## config.mk

```make
export PLATFORM = ihp-sg13g2
export DESIGN_NAME = spi_adc_responder
export DESIGN_NICKNAME = d
export VERILOG_FILES = /design/src/rtl/spi_adc_responder.sv
export SDC_FILE = /design/constraint.sdc
export NUM_CORES = 1
export LEC_CHECK = 0
export BUFFER_PORTS_ARGS = -buffer_cell sg13g2_buf_1
export CAP_MARGIN = 25
export CORE_UTILIZATION = 50
export DETAILED_ROUTE_END_ITERATION = 16
export PLACE_DENSITY = 0.87
export SYNTH_ARGS = -nofsm -noshare
export SYNTH_HDL_FRONTEND = slang
export SYNTH_SLANG_ARGS = --single-unit
export TNS_END_PERCENT = 10
```

## constraint.sdc

```tcl
create_clock -name clk -period 1.7 [get_ports clk]
set_input_delay 0.34 -clock clk [delete_from_list [all_inputs] [get_ports clk]]
set_output_delay 0.34 -clock clk [all_outputs]
set_load 0.05 [all_outputs]
```

## src/rtl/spi_adc_responder.sv

```systemverilog
// SPI slave that returns a host-supplied 12-bit conversion value and latches a
// 16-bit command word. The channel address in the command applies to the next frame.
module spi_adc_responder #(
  parameter logic [2:0] RESET_CH = 3'd0,
  parameter int         SYNC     = 2
) (
  input  logic        clk,
  input  logic        reset,
  input  logic        sclk,
  input  logic        ss,
  input  logic        mosi,
  output logic        miso,
  input  logic [11:0] sample,
  output logic [2:0]  chan,
  output logic [15:0] cmd,
  output logic        done,
  output logic        busy
);

  localparam logic [2:0] S_IDLE  = 3'd0;
  localparam logic [2:0] S_LOAD  = 3'd1;
  localparam logic [2:0] S_SHIFT = 3'd2;
  localparam logic [2:0] S_DONE  = 3'd3;
  localparam logic [2:0] S_WAIT  = 3'd4;

  localparam int              WARM_W   = $clog2(SYNC + 2);
  localparam logic [WARM_W-1:0] WARM_MAX = WARM_W'(SYNC + 1);

  logic [SYNC-1:0]   sclk_sync_q, sclk_sync_d;
  logic [SYNC-1:0]   ss_sync_q, ss_sync_d;
  logic [SYNC-1:0]   mosi_sync_q, mosi_sync_d;
  logic              sclk_prev_q, sclk_prev_d;
  logic              ss_prev_q, ss_prev_d;
  logic [WARM_W-1:0] warm_q, warm_d;
  logic [2:0]        state_q, state_d;
  logic [15:0]       tx_q, tx_d;
  logic [15:0]       rx_q, rx_d;
  logic [4:0]        cnt_q, cnt_d;
  logic              miso_q, miso_d;
  logic [15:0]       cmd_q, cmd_d;
  logic [2:0]        chan_q, chan_d;
  logic              done_q, done_d;

  logic sclk_s, ss_s, mosi_s;
  logic sclk_rise, sclk_fall, ss_rise, ready;

  assign sclk_s    = sclk_sync_q[SYNC-1];
  assign ss_s      = ss_sync_q[SYNC-1];
  assign mosi_s    = mosi_sync_q[SYNC-1];
  assign sclk_rise = sclk_s & ~sclk_prev_q;
  assign sclk_fall = ~sclk_s & sclk_prev_q;
  assign ss_rise   = ss_s & ~ss_prev_q;
  // Synchronized ss and its delayed copy are only trusted once both hold real samples.
  assign ready     = (warm_q == WARM_MAX);

  // NOTE: every output of this block gets a default first, so no latch is inferred
  // on paths where a state does not assign a signal.
  always_comb begin
    sclk_sync_d = {sclk_sync_q[SYNC-2:0], sclk};
    ss_sync_d   = {ss_sync_q[SYNC-2:0], ss};
    mosi_sync_d = {mosi_sync_q[SYNC-2:0], mosi};
    sclk_prev_d = sclk_s;
    ss_prev_d   = ss_s;
    warm_d      = ready ? warm_q : warm_q + WARM_W'(1);
    state_d     = state_q;
    tx_d        = tx_q;
    rx_d        = rx_q;
    cnt_d       = cnt_q;
    miso_d      = miso_q;
    cmd_d       = cmd_q;
    chan_d      = chan_q;
    done_d      = 1'b0;

    case (state_q)
      S_IDLE: begin
        miso_d = 1'b0;
        if (ready) begin
          if (ss_rise) state_d = S_LOAD;
          // ss already high when reset released: sit out that frame.
          else if (ss_s) state_d = S_WAIT;
        end
      end
      S_LOAD: begin
        miso_d = 1'b0;
        if (!ss_s) begin
          state_d = S_IDLE;
        end else begin
          tx_d    = {4'b0000, sample};
          cnt_d   = 5'd0;
          state_d = S_SHIFT;
        end
      end
      S_SHIFT: begin
        // Abort takes priority so an sclk edge coincident with ss falling is dropped.
        if (!ss_s) begin
          state_d = S_IDLE;
          miso_d  = 1'b0;
        end else if (sclk_rise) begin
          miso_d = tx_q[15];
          tx_d   = {tx_q[14:0], 1'b0};
        end else if (sclk_fall) begin
          rx_d  = {rx_q[14:0], mosi_s};
          cnt_d = cnt_q + 5'd1;
          if (cnt_q == 5'd15) begin
            state_d = S_DONE;
            miso_d  = 1'b0;
          end
        end
      end
      S_DONE: begin
        miso_d  = 1'b0;
        cmd_d   = rx_q;
        chan_d  = rx_q[13:11];
        done_d  = 1'b1;
        state_d = ss_s ? S_WAIT : S_IDLE;
      end
      S_WAIT: begin
        miso_d = 1'b0;
        if (!ss_s) state_d = S_IDLE;
      end
      default: begin
        miso_d  = 1'b0;
        state_d = S_IDLE;
      end
    endcase
  end

  // NOTE: sequential state uses non-blocking assignments only, so every flop
  // samples the pre-edge value of every other flop.
  always_ff @(posedge clk or posedge reset) begin
    if (reset) begin
      sclk_sync_q <= '0;
      ss_sync_q   <= '0;
      mosi_sync_q <= '0;
      sclk_prev_q <= 1'b0;
      ss_prev_q   <= 1'b0;
      warm_q      <= '0;
      state_q     <= S_IDLE;
      tx_q        <= '0;
      rx_q        <= '0;
      cnt_q       <= '0;
      miso_q      <= 1'b0;
      cmd_q       <= '0;
      chan_q      <= RESET_CH;
      done_q      <= 1'b0;
    end else begin
      sclk_sync_q <= sclk_sync_d;
      ss_sync_q   <= ss_sync_d;
      mosi_sync_q <= mosi_sync_d;
      sclk_prev_q <= sclk_prev_d;
      ss_prev_q   <= ss_prev_d;
      warm_q      <= warm_d;
      state_q     <= state_d;
      tx_q        <= tx_d;
      rx_q        <= rx_d;
      cnt_q       <= cnt_d;
      miso_q      <= miso_d;
      cmd_q       <= cmd_d;
      chan_q      <= chan_d;
      done_q      <= done_d;
    end
  end

  assign miso = miso_q;
  assign chan = chan_q;
  assign cmd  = cmd_q;
  assign done = done_q;
  assign busy = ss_s;

endmodule

```

Yosys cells after proc, flatten, opt, wreduce, memory -nomap -nowiden
Cells that the tools add are included.
{"block": "totals", "wordCells": 75, "output_inout_bits": 22, "input_bits": 17, "ff_bits": 71}
{"block": "op_classes", "n_reduce_logical": 7, "eq_ne": 19, "muxes": 26, "addsub": 2, "bitwise_logic": 7}
{"cell": "16-bit 2-to-1 mux", "count": 3}
{"cell": "16-bit one-hot mux with 2 select lines", "count": 1}
{"cell": "3-bit 2-to-1 mux", "count": 9}
{"cell": "5-bit 2-to-1 mux", "count": 4}
{"cell": "3-bit one-hot mux with 5 select lines", "count": 1}
{"cell": "2-bit != test (second input constant)", "count": 7}
{"cell": "3-bit != test (second input constant)", "count": 4}
{"cell": "5-bit one-hot mux with 2 select lines", "count": 1}
{"cell": "4-bit != test (second input constant)", "count": 2}
{"cell": "4-bit AND reduction", "count": 2}
{"cell": "3-bit by 2-bit equality test with 1-bit output (second input constant)", "count": 2}
{"cell": "1-bit 2-to-1 mux", "count": 6}
{"cell": "6-bit AND reduction", "count": 1}
{"cell": "5-bit by 1-bit adder with 5-bit output (second input constant)", "count": 1}
{"cell": "5-bit by 4-bit equality test with 1-bit output (second input constant)", "count": 1}
{"cell": "5-bit AND reduction", "count": 1}
{"cell": "1-bit inverter", "count": 4}
{"cell": "1-bit bitwise AND", "count": 3}
{"cell": "3-bit by 1-bit equality test with 1-bit output (second input constant)", "count": 1}
{"cell": "3-bit equality test (second input constant)", "count": 1}
{"cell": "3-bit logical NOT", "count": 1}
{"cell": "2-bit by 1-bit adder with 2-bit output (second input constant)", "count": 1}
{"cell": "2-bit equality test (second input constant)", "count": 1}
{"cell": "2-bit 2-to-1 mux", "count": 1}
{"cell": "2 further kinds", "count": 2}

Depth between registers and ports, before layout
Gate-level depths: netlist of run 1.
{"block": "logic_depth", "depth_word": 6, "depth_mapped": 6, "mapped_depth_nobuf": 4}

Worst setup path before layout of run 1
Ideal clock, no wire load.
{"block": "synth_path", "path_kind": "reg2reg", "start": "reg ss_sync_q[1]", "end": "reg rx_q[0]", "path_slack_ns": 0.651, "period_less_slack_ns": 1.049, "n_path_buf": 2, "setup_time_ns": 0.118, "stages_incl_launch_ff": 6, "t_required_ns": 1.582, "t_arrival_ns": 0.931, "cell_sequence": "dfrbpq_1 nor2b_1 nand3_1 buf_4 buf_4 mux2_1"}
{"block": "synth_between", "elab_chain_len": 1}
{"item": "from (decl)", "line": "30", "source": "logic [SYNC-1:0] ss_sync_q, ss_sync_d;"}
{"item": "from (signal assigned)", "line": "148", "source": "ss_sync_q <= ss_sync_d;"}
{"item": "4-bit AND reduction (no source line)"}
{"item": "to (signal assigned)", "line": "155", "source": "rx_q <= rx_d;"}
{"item": "to (decl)", "line": "37", "source": "logic [15:0] rx_q, rx_d;"}
Every way passes these cells.
A chain may end at the register's enable or synchronous reset.

Worst setup path in the final report of run 1
{"block": "layout_path", "start": "reg state_q[1]", "end": "reg tx_q[10]"}
{"block": "layout_between", "elab_chain_len": 3, "word_cells_on_any_way": 8, "cone_classes": "eq/ne (5); mux (1); reduce/logical (2)"}
{"item": "from (decl)", "line": "35", "source": "logic [2:0] state_q, state_d;"}
{"item": "from (signal assigned)", "line": "153", "source": "state_q <= state_d;"}
{"item": "3-bit by 2-bit equality test with 1-bit output or 3-bit by 1-bit equality test with 1-bit output (tied branches)", "line": "74", "source": "case (state_q)"}
{"item": "2-bit != test (no source line) or 2-bit nonzero test (tied branches)"}
{"item": "4-bit AND reduction (no source line)"}
{"item": "to (signal assigned)", "line": "154", "source": "tx_q <= tx_d;"}
{"item": "to (decl)", "line": "36", "source": "logic [15:0] tx_q, tx_d;"}
Several ways; a longest one is shown, not always the timed one.

==> results of run 1 <==
==> logic make-up (layout without fill, tap and decap cells) <==
group,Yosys count,count (layout)
simple gates,42,42
flops,68,68
mux,54,54
buf+inv,20,97
compound gates,20,20
==> metrics by stage <==
step                      hold WS [ns]  std cells
final                           0.0884        281
after global routing            0.0599        281
after CTS                       0.0765        281
after detailed placement         0.184        252
after global placement           0.184        252
after floorplan                  0.184        204
==> worst max path at each step <==
stage               start  endpoint  slack [ns]  cells past startpoint
2_1_floorplan       reset    cmd[0]        0.56                      1
3_3_place_gp   state_q[1]   tx_q[6]        0.57                      5
3_5_place_dp   state_q[1]  tx_q[10]        0.53                      5
4_1_cts        state_q[1]  tx_q[11]        0.53                      5
5_1_grt        state_q[1]  tx_q[10]        0.46                      5
6_report       state_q[1]  tx_q[10]        0.52                      5
==> cells in the mapped netlist, types with 3 or more instances <==
master    instances  area [um2]
dfrbpq_1         68        3330
mux2_1           48         871
o21ai_1          11        99.8
inv_1             9        49.0
nand2_1           7        50.8
nor2_1            7        50.8
mux2_2            6         120
a21o_1            4        50.8
buf_1             4        29.0
nand2b_1          4        36.3
nand3_1           4        36.3
a21oi_1           3        27.2
buf_4             3        43.5
nand3b_1          3        38.1
nor2b_1           3        27.2
nor4_1            3        32.7
==> power groups by stage <==
stage	clock network (mW)	logic, mW	registers, mW
2_1_floorplan	0	0.150	2.40
3_3_place_gp	0	0.178	2.41
3_5_place_dp	0	0.189	2.41
4_1_cts	1.19	0.189	2.39
5_1_grt	1.26	0.205	2.40
6_report	1.16	0.187	2.39
==> critical path, stage by stage, from the launching register on <==
cell	delay, ns
dfrbpq_1	0.22
nor2b_2	0.19
nand2_2	0.07
a21oi_2	0.12
buf_1	0.23
mux2_2	0.23
==> sequential cells by signal, summed over array words and instances (netlist names), 2 cells and up <==
signal       count
cmd             16
mosi_sync_q      2
state_q          3
tx_q            16
rx_q            16
ss_sync_q        2
sclk_sync_q      2
cnt_q            5
warm_q           2
==> cell type report <==
cell class              instances  share of cell area, %
flip-flops and latches         68                   56.8
multi-input cells             116                   27.2
repair buffers                 59                   7.33
clock buffers                  17                   6.68
clock inverters                12                   1.11
inverters                       9                  0.866
==> routing by layer <==
| metal | global-route usage, % | vias to the layer above | routed length [um] |
|---|---|---|---|
| Metal2 | 15.0 | 716 | 3990 |
| Metal1 | - | 911 | - |
| Metal5 | 0 | - | 0 |
| Metal4 | 0 | 0 | 48 |
| Metal3 | 8.29 | 16 | 2880 |
==> layout by cell type, fill, tap and decap left out, types with 2 or more instances in the layout <==
cell type / netlist / layout
nor2_1: 7 / 7
a21oi_1: 3 / 3
a21o_1: 4 / 4
nand2b_1: 4 / 4
nor4_1: 3 / 3
dfrbpq_1: 68 / 68
nand2b_2: 2 / 2
or2_1: 2 / 2
buf_8: 2 / 16
nand2_1: 7 / 7
nand3b_1: 3 / 3
mux2_2: 6 / 6
o21ai_1: 11 / 11
nor2b_1: 3 / 3
mux2_1: 48 / 48
nor3_1: 2 / 2
inv_1: 9 / 20
a21oi_2: 2 / 2
buf_1: 4 / 58
nand3_1: 4 / 4
==> run metrics, run 1 <==
Final Skew 0.00539 ns; Die ar. about 19000 um2; first-pass detailed-route iteration total 4; failing checks fanout limit; Post-synth top flop dfrbpq_1; Clk pwr share 31.1%; postcts setup bufs 0; Hold WC Path Type in2reg; Placement Setup Slack 0.534 ns; RSZ-0062 raised after global routing no; hold path depth 1; Endpoint, Worst Hold ss_sync_q[0]; H-tree levels 4; switch share 14.9%; Num CTS Buffers 17; area occupied by multi-input gates 1590 um2; RePlAce Congestion around 0.45; via-per-instance ratio between 5 and 6; CTS tree built; core footprint 9910 um2; site row count 26; max-slew violation count 0; Post-CTS Resized 0; Setup TNS Final 0 ns; critical path arrival 1.39 ns; yosys warns 1; CTS Root Buffer Type buf_4; Power Density 637 nW/um2; first-pass GRT wire length 11300 um; Gate power share 5.0%; Die W 136 um; Seq. cell area 3330 um2; Mapped Cells 204; Final Cycle Share 69.3%; filler instances 468; R2R cell count 5; outcome complete, but fails checks; crit path launch type flop; 1st-iter DRT viols 97; PortBufs 38; Tmin final 1.18 ns; nets 288; worst path required time roughly 1.9 ns; share of cells above drive strength 1 11.0%; compound-cell area share of the yosys netlist 4.05%; grt total ovfl 0; Chip Height approximately 140 um; Syn-to-layout area delta 14.7%; Avg Cell Area, Syn between 20 and 30 um2; Final setup viols 0; num tapcells 0; post-DP HPWL roughly 5200 um; design area 5860 um2; flop-to-flop setup slack 0.52 ns; Synth Register Bits between 60 and 70; clock net sink count 68; largest net degree at the start of global routing 17; XOR/XNOR Fraction of Synth Area 0%; Synth cell types 27; Syn Std Cell Area 5110 um2; ANT cells 0; detailed-route DRC error count 0; Post-Route WL between 6000 and 7000 um; Worst setup EP type flop; via count 1643; internal power around 3.2 mW; Final Hold Viols 0; Clock Latency Late Sink approximately 0.33 ns; actual slew at the worst max-slew pin about 0.36 ns; Worst Path Max Fanout 8; Leak 295 nW; initial core utilization 51.6%; Detail Route Antenna Nets 0; Simple-Gate Fraction of Synth Area 7.77%; fmax 0.849 GHz; largest family of logic cells by synthesized area multiplexers; clk buf depth 2; MaxCap Viol Count 0; power share of the sequential group between 60% and 70%; Post-DP Area between 5000 and 6000 um2; sw power 558 uW; share of the yosys chip area belonging to registers 65.2%; hold path startpoint ss; FF-to-FF Start state_q[1]; syn_nets 221; gr usage total around 5.6%; Final Core Density 59.2%; relative slew slack between 80% and 90%; FF-to-FF End tx_q[10]; kind of critical path reg2reg; initial antenna violation count 0; worst vdd ir 3.85 mV; mux cell area share after synthesis 19.4%; Reg clk slew, reported paths 0.03 ns; total power draw roughly 3.7 mW; number of global-route vias before repair between 1500 and 2000; WL/cell 24.6 um; max-fanout violation count 1; worst setup margin approximately 0.52 ns; CTS Hold Buffers Added 0; IO Pins 39
No activity file was read; power rests on OpenSTA's default activity.
==> run 2: changes to the inputs <==
==> constraint.sdc (replaced) <==
create_clock -name clk -period 1 [get_ports clk]
set_input_delay 0.2 -clock clk [delete_from_list [all_inputs] [get_ports clk]]
set_output_delay 0.2 -clock clk [all_outputs]
set_load 0.05 [all_outputs]
==> run 2 against run 1 <==
  * The run ends with fanout limit, setup timing unresolved
  * Register-to-register slack got worse by 0.54 ns
  * Clock power is 72% higher
  * Sequential share of layout area down 3.3 points
  * Critical path type unchanged
  * Critical endpoint is now tx_q[7]
  * Largest cell class unchanged
  * Largest power group unchanged
  * Highest routed layer is now Metal5
==> run metrics, run 2 (synthesis gave the netlist of run 1 again) <==
outcome complete, but fails checks; failing checks fanout limit, setup timing; post-DP HPWL 5390 um (+3.0%); RSZ-0062 raised after global routing yes; sw power 981 uW (+76%); via-per-instance ratio 5.89 (+0.71%); gr usage total 5.82% (+0.20 points); Worst Path Max Fanout 8 (unchanged); 1st-iter DRT viols 118 (+22%); Tmin final 1.01 ns (-0.163 ns); grt total ovfl 0 (unchanged); initial antenna violation count 0 (unchanged); total power draw 6.42 mW (+72%); Clock Latency Late Sink 0.33 ns (about the same); GR Util Metal4 0% (unchanged); most frequent cells in the layout dfrbpq_1, mux2_1, buf_1; ANT cells 0 (unchanged); internal power 5.44 mW (+71%); Crit path largest cell delay 0.19 ns (-0.04 ns); site row count 26 (unchanged); area occupied by multi-input gates 1610 um2 (+0.68%); clk buf depth 2 (unchanged); Final Cycle Share 101% (+32 points); MaxCap Viol Count 0 (unchanged); first-pass GRT wire length 11400 um (+0.76%); CP Cell Sequence nor2b_2 > nand2b_2 > buf_8 > mux2_1 > mux2_2; Final Hold Viols 0 (unchanged); Post-Route WL 7520 um (+8.7%); Worst setup EP type flop; power share of the sequential group 63.3% (-0.6 points); core footprint 9910 um2 (unchanged); Setup TNS Final -0.0428 ns (-0.0428 ns); number of global-route vias before repair 1768 (-1.3%); largest net degree at the start of global routing 17 (unchanged); max-fanout violation count 1 (unchanged); nets 303 (+5.2%); Leak 277 nW (-6.0%); Die W 136 um (unchanged); RePlAce Congestion 0.476 (+4.7%); worst setup margin -0.0149 ns (-0.537 ns); Num CTS Buffers 17 (unchanged); worst vdd ir 12.7 mV (+230%); H-tree levels 4 (unchanged); crit path launch type flop; Seq. cell area 3330 um2 (about the same); GRT Metal3 Usage 7.98% (-0.31 points); WL Metal4 119 um (+150%); detailed-route DRC error count 0 (unchanged); Detail Route Antenna Nets 0 (unchanged); max-slew violation count 0 (unchanged); critical path arrival 1.23 ns (-0.16 ns); Die ar. 18500 um2 (unchanged); Final Core Density 62.8% (+3.6 points); actual slew at the worst max-slew pin 0.253 ns (-0.103 ns); first-pass detailed-route iteration total 4 (unchanged); via count 1743 (+6.1%); Top Usage Layer GRT Metal2; Hold WC Path Type in2reg; Syn-to-layout area delta 21.8%; WL/cell 25.4 um (+3.2%); Clk pwr share 31.1% (about the same); worst path required time 1.22 ns (-0.69 ns); initial core utilization 51.6% (unchanged); WL Metal2 4480 um (+12%); DR WL Metal3 2910 um (+1.3%); Power Density 1030 nW/um2 (+62%); Gate power share 5.6% (+0.6 points); relative slew slack 89.9% (+4.1 points); CTS Root Buffer Type buf_4; most common cell after layout, fill and taps aside dfrbpq_1; switch share 15.3% (+0.35 points); PortBufs 38 (unchanged); Reg clk slew, reported paths 0.03 ns (about the same); filler instances 472 (+0.85%); global-route Metal2 utilization 16.3% (+1.3 points); Final setup viols 7 (+7); Chip Height 136 um (unchanged); num tapcells 0 (unchanged); fmax 0.985 GHz (+16%); CTS tree built; clock net sink count 68 (unchanged); IO Pins 39 (unchanged); kind of critical path reg2reg; slowest stage cell on the critical path dfrbpq_1; share of cells above drive strength 1 19.9% (+8.9 points); Final Skew 0.00760 ns (+0.00221 ns)
[run 2: final timing paths]
kind / from / endpoint / slack [ns] / depth (start not counted)
min reg2reg: mosi_sync_q[0] / mosi_sync_q[1] / 0.19 / 0
min in group asynchronous: reset / state_q[0] / 0.16 / 2
max reg2reg: state_q[1] / tx_q[7] / -0.01 / 5
min: sample[0] / tx_q[0] / 0.07 / 3
max in group asynchronous: reset / rx_q[3] / 0.53 / 4
max: state_q[1] / tx_q[7] / -0.01 / 5
[run 2: final cells by class]
cell class              instances  share of cell area (%)
flip-flops and latches         68                    53.5
multi-input cells             116                    25.8
repair buffers                 74                    12.5
clock buffers                  17                    6.30
clock inverters                12                    1.05
inverters                       9                   0.816
[run 2: worst max-delay path, delay by kind of cell, from the launching register on]
| family | cells | cell delay [ns] |
|---|---|---|
| and+or+nand+nor | 2 | 0.31 |
| DFF | 1 | 0.19 |
| muxes | 2 | 0.27 |
| buffers and inverters | 1 | 0.12 |
[run 2: per-layer routing]
layer | vias to the layer above | share of wire, %
Metal3 | 32 | 39
Metal1 | 941 | -
Metal5 | - | 0.093
Metal4 | 2 | 1.6
Metal2 | 768 | 60
[run 2: through the flow]
stage	setup WS [ns]	hold slack [ns]	instance area [um2]	cells
floorplan	-0.0488	0.184	5110	204
global placement	0.0348	0.184	5560	257
detailed placement	-0.00151	0.184	5560	257
CTS	-0.000258	0.0698	6080	289
global route	-0.0713	0.0508	6230	296
finish	-0.0149	0.0685	6230	296
[run 2: power groups by stage]
stage                     combinational (mW)  sequential, mW  clock (mW)
after floorplan                        0.255            4.07           0
after global placement                 0.320            4.09           0
final                                  0.360            4.07        1.99
after CTS                              0.345            4.07        2.03
after global routing                   0.387            4.09        2.16
after detailed placement               0.336            4.10           0
[run 2: timing repair]
| action | 4_1_cts | 5_1_grt |
|---|---|---|
| hold buffers | 3 | 0 |
| endpoints found under the setup margin | 8 | 35 |
| setup buffers | 0 | 7 |
| pin swaps | 0 | 2 |
| hold endpoints to repair | 3 | 0 |
| resized for setup | 4 | 18 |
==> run 3: changes to the inputs <==
--- a/config.mk
+++ b/config.mk
@@ -7,9 +7,9 @@
 export LEC_CHECK = 0
 export BUFFER_PORTS_ARGS = -buffer_cell sg13g2_buf_1
 export CAP_MARGIN = 25
-export CORE_UTILIZATION = 50
+export CORE_UTILIZATION = 51
 export DETAILED_ROUTE_END_ITERATION = 16
-export PLACE_DENSITY = 0.87
+export PLACE_DENSITY = 0.88
 export SYNTH_ARGS = -nofsm -noshare
 export SYNTH_HDL_FRONTEND = slang
 export SYNTH_SLANG_ARGS = --single-unit
==> run 3 against run 2 <==
  * The run ends with fanout limit unresolved
  * Via count down 3.3%
  * Sequential share of layout area increased by 0.39 points
  * Total power is 0.35% lower
  * Largest cell class unchanged
  * Clock skew decreased by 0.0052 ns
  * Final cell count decreased by 1.7%
==> run metrics, run 3 (synthesis gave the netlist of run 1 again) <==
max-slew violation count 0 (unchanged); Layout Cells excl Fill 291 (-1.7%); gr usage total 5.55% (-0.27 points); CTS Root Buffer Type buf_4; worst path required time 1.21 ns (about the same); post-placement cell count 258 (+0.39%); PortBufs 38 (unchanged); share of cells above drive strength 1 18.6% (-1.4 points); first-pass GRT wire length 11100 um (-2.8%); most frequent cells in the layout dfrbpq_1, mux2_1, buf_1; first-pass detailed-route iteration total 4 (unchanged); Worst Path Max Fanout 8 (unchanged); RSZ-0062 raised after global routing yes; Leak 277 nW (about the same); outcome complete, but fails checks; WL/cell 23.7 um (-6.7%); total power draw 6.40 mW (-0.35%); fmax 1.02 GHz (+3.4%); via-per-instance ratio 5.79 (-1.6%); grt total ovfl 0 (unchanged); FF-to-FF End tx_q[6]; 1st-iter DRT viols 145 (+23%); FF-to-FF Start state_q[1]; H-tree levels 4 (unchanged); Clock Latency Late Sink 0.33 ns (about the same); clk buf depth 2 (unchanged); Final Core Density 63.0% (+0.14 points); hold path startpoint sample[0]; clock net sink count 68 (unchanged); detailed-route DRC error count 0 (unchanged); initial core utilization 52.1% (+0.50 points); failing checks fanout limit; post-DP HPWL 4890 um (-9.4%); critical path arrival 1.19 ns (-0.04 ns); Detail Route Antenna Nets 0 (unchanged); Final Cycle Share 98.2% (-3.3 points); filler instances 444 (-5.9%); site row count 26 (unchanged); flop-to-flop setup slack 0.02 ns (+0.03 ns); worst vdd ir 7.98 mV (-37%); nets 298 (-1.7%); Num CTS Buffers 17 (unchanged); RePlAce Congestion 0.464 (-2.4%); Power Density 1040 nW/um2 (+0.38%); MaxCap Viol Count 0 (unchanged); actual slew at the worst max-slew pin 0.225 ns (-0.0283 ns); Tmin final 0.982 ns (-0.0334 ns); relative slew slack 91.0% (+1.1 points); Final Hold Viols 0 (unchanged); crit path launch type flop; number of global-route vias before repair 1832 (+3.6%); Die W 135 um (-0.73%); Reg clk slew, reported paths 0.03 ns (about the same); num tapcells 0 (unchanged); ANT cells 0 (unchanged); core footprint 9810 um2 (-0.95%); CTS tree built; IO Pins 39 (unchanged); most common cell after layout, fill and taps aside dfrbpq_1; Worst setup EP type flop; Die ar. 18300 um2 (-1.5%); Final setup viols 0 (-7); largest net degree at the start of global routing 17 (unchanged); Chip Height 135 um (-0.73%); hold path depth 3 (unchanged); Hold WC Path Type in2reg; max-fanout violation count 1 (unchanged); Setup TNS Final 0 ns (+0.0428 ns); Post-Route WL 6900 um (-8.2%); kind of critical path reg2reg; Final Skew 0.00242 ns (-0.00518 ns); initial antenna violation count 0 (unchanged); R2R cell count 5 (unchanged); via count 1686 (-3.3%); Syn-to-layout area delta 20.9%; Endpoint, Worst Hold tx_q[0]
run 3: cell count changes in the layout (fill, tap and decap cells not counted), sizes merged:
cell  delta
buf      -5
run 3: worst max path at each step:
stage               end  cells past startpoint            from
5_1_grt        cnt_q[0]                      6  sclk_sync_q[1]
2_1_floorplan   rx_q[0]                      5    ss_sync_q[1]
4_1_cts          cmd[2]                      4      state_q[1]
6_report        tx_q[6]                      5      state_q[1]
3_5_place_dp     cmd[2]                      4      state_q[1]
3_3_place_gp     cmd[3]                      4      state_q[1]
run 3: per-stage QoR:
step                      setup WS [ns]  hold slack, ns  area [um2]
after floorplan                 -0.0488           0.184        5110
after global placement           0.0300           0.185        5600
after detailed placement         0.0253           0.184        5600
after CTS                       0.00675          0.0394        6120
after global routing            -0.0622          0.0364        6180
final                            0.0185          0.0432        6180
run 3: critical path, stage by stage (launching register included):
cell and delay (ns):
dfrbpq_1 0.18, buf_2 0.10, nand2b_1 0.13, a21oi_2 0.16, buf_8 0.13, mux2_2 0.18
run 3: timing repair:
item | in CTS | in global routing
hold buffers | 3 | 0
endpoints found under the hold margin | 3 | 0
setup endpoints to repair | 1 | 47
gates resized for setup | 4 | 8
gates cloned | 0 | 0
pin swaps | 0 | 1
setup buffers | 0 | 1
run 3: layout make-up:
type	instances	area [um2]	area share, %
Multi-Input combinational cell	116	1630	26.5
Timing Repair Buffer	69	704	11.4
Clock buffer	17	392	6.34
Sequential cell	68	3330	53.9
Inverter	9	50.8	0.822
Clock inverter	12	65.3	1.06
run 3: report_power, final:
group / internal (mW) / total (mW) / switching [mW]
logic: 0.230 / 0.367 / 0.137
registers: 3.98 / 4.05 / 0.0782
clock network: 1.24 / 1.98 / 0.739
run 3: per-layer routing:
| layer | up-vias | wire length (um) | share of wire, % | global-route usage [%] |
|---|---|---|---|---|
| Metal1 | 923 | - | - | - |
| Metal2 | 731 | 3970 | 58 | 15.0 |
| Metal3 | 30 | 2750 | 40 | 8.06 |
| Metal4 | 2 | 174 | 2.5 | 0 |
| Metal5 | - | 6 | 0.087 | 0 |
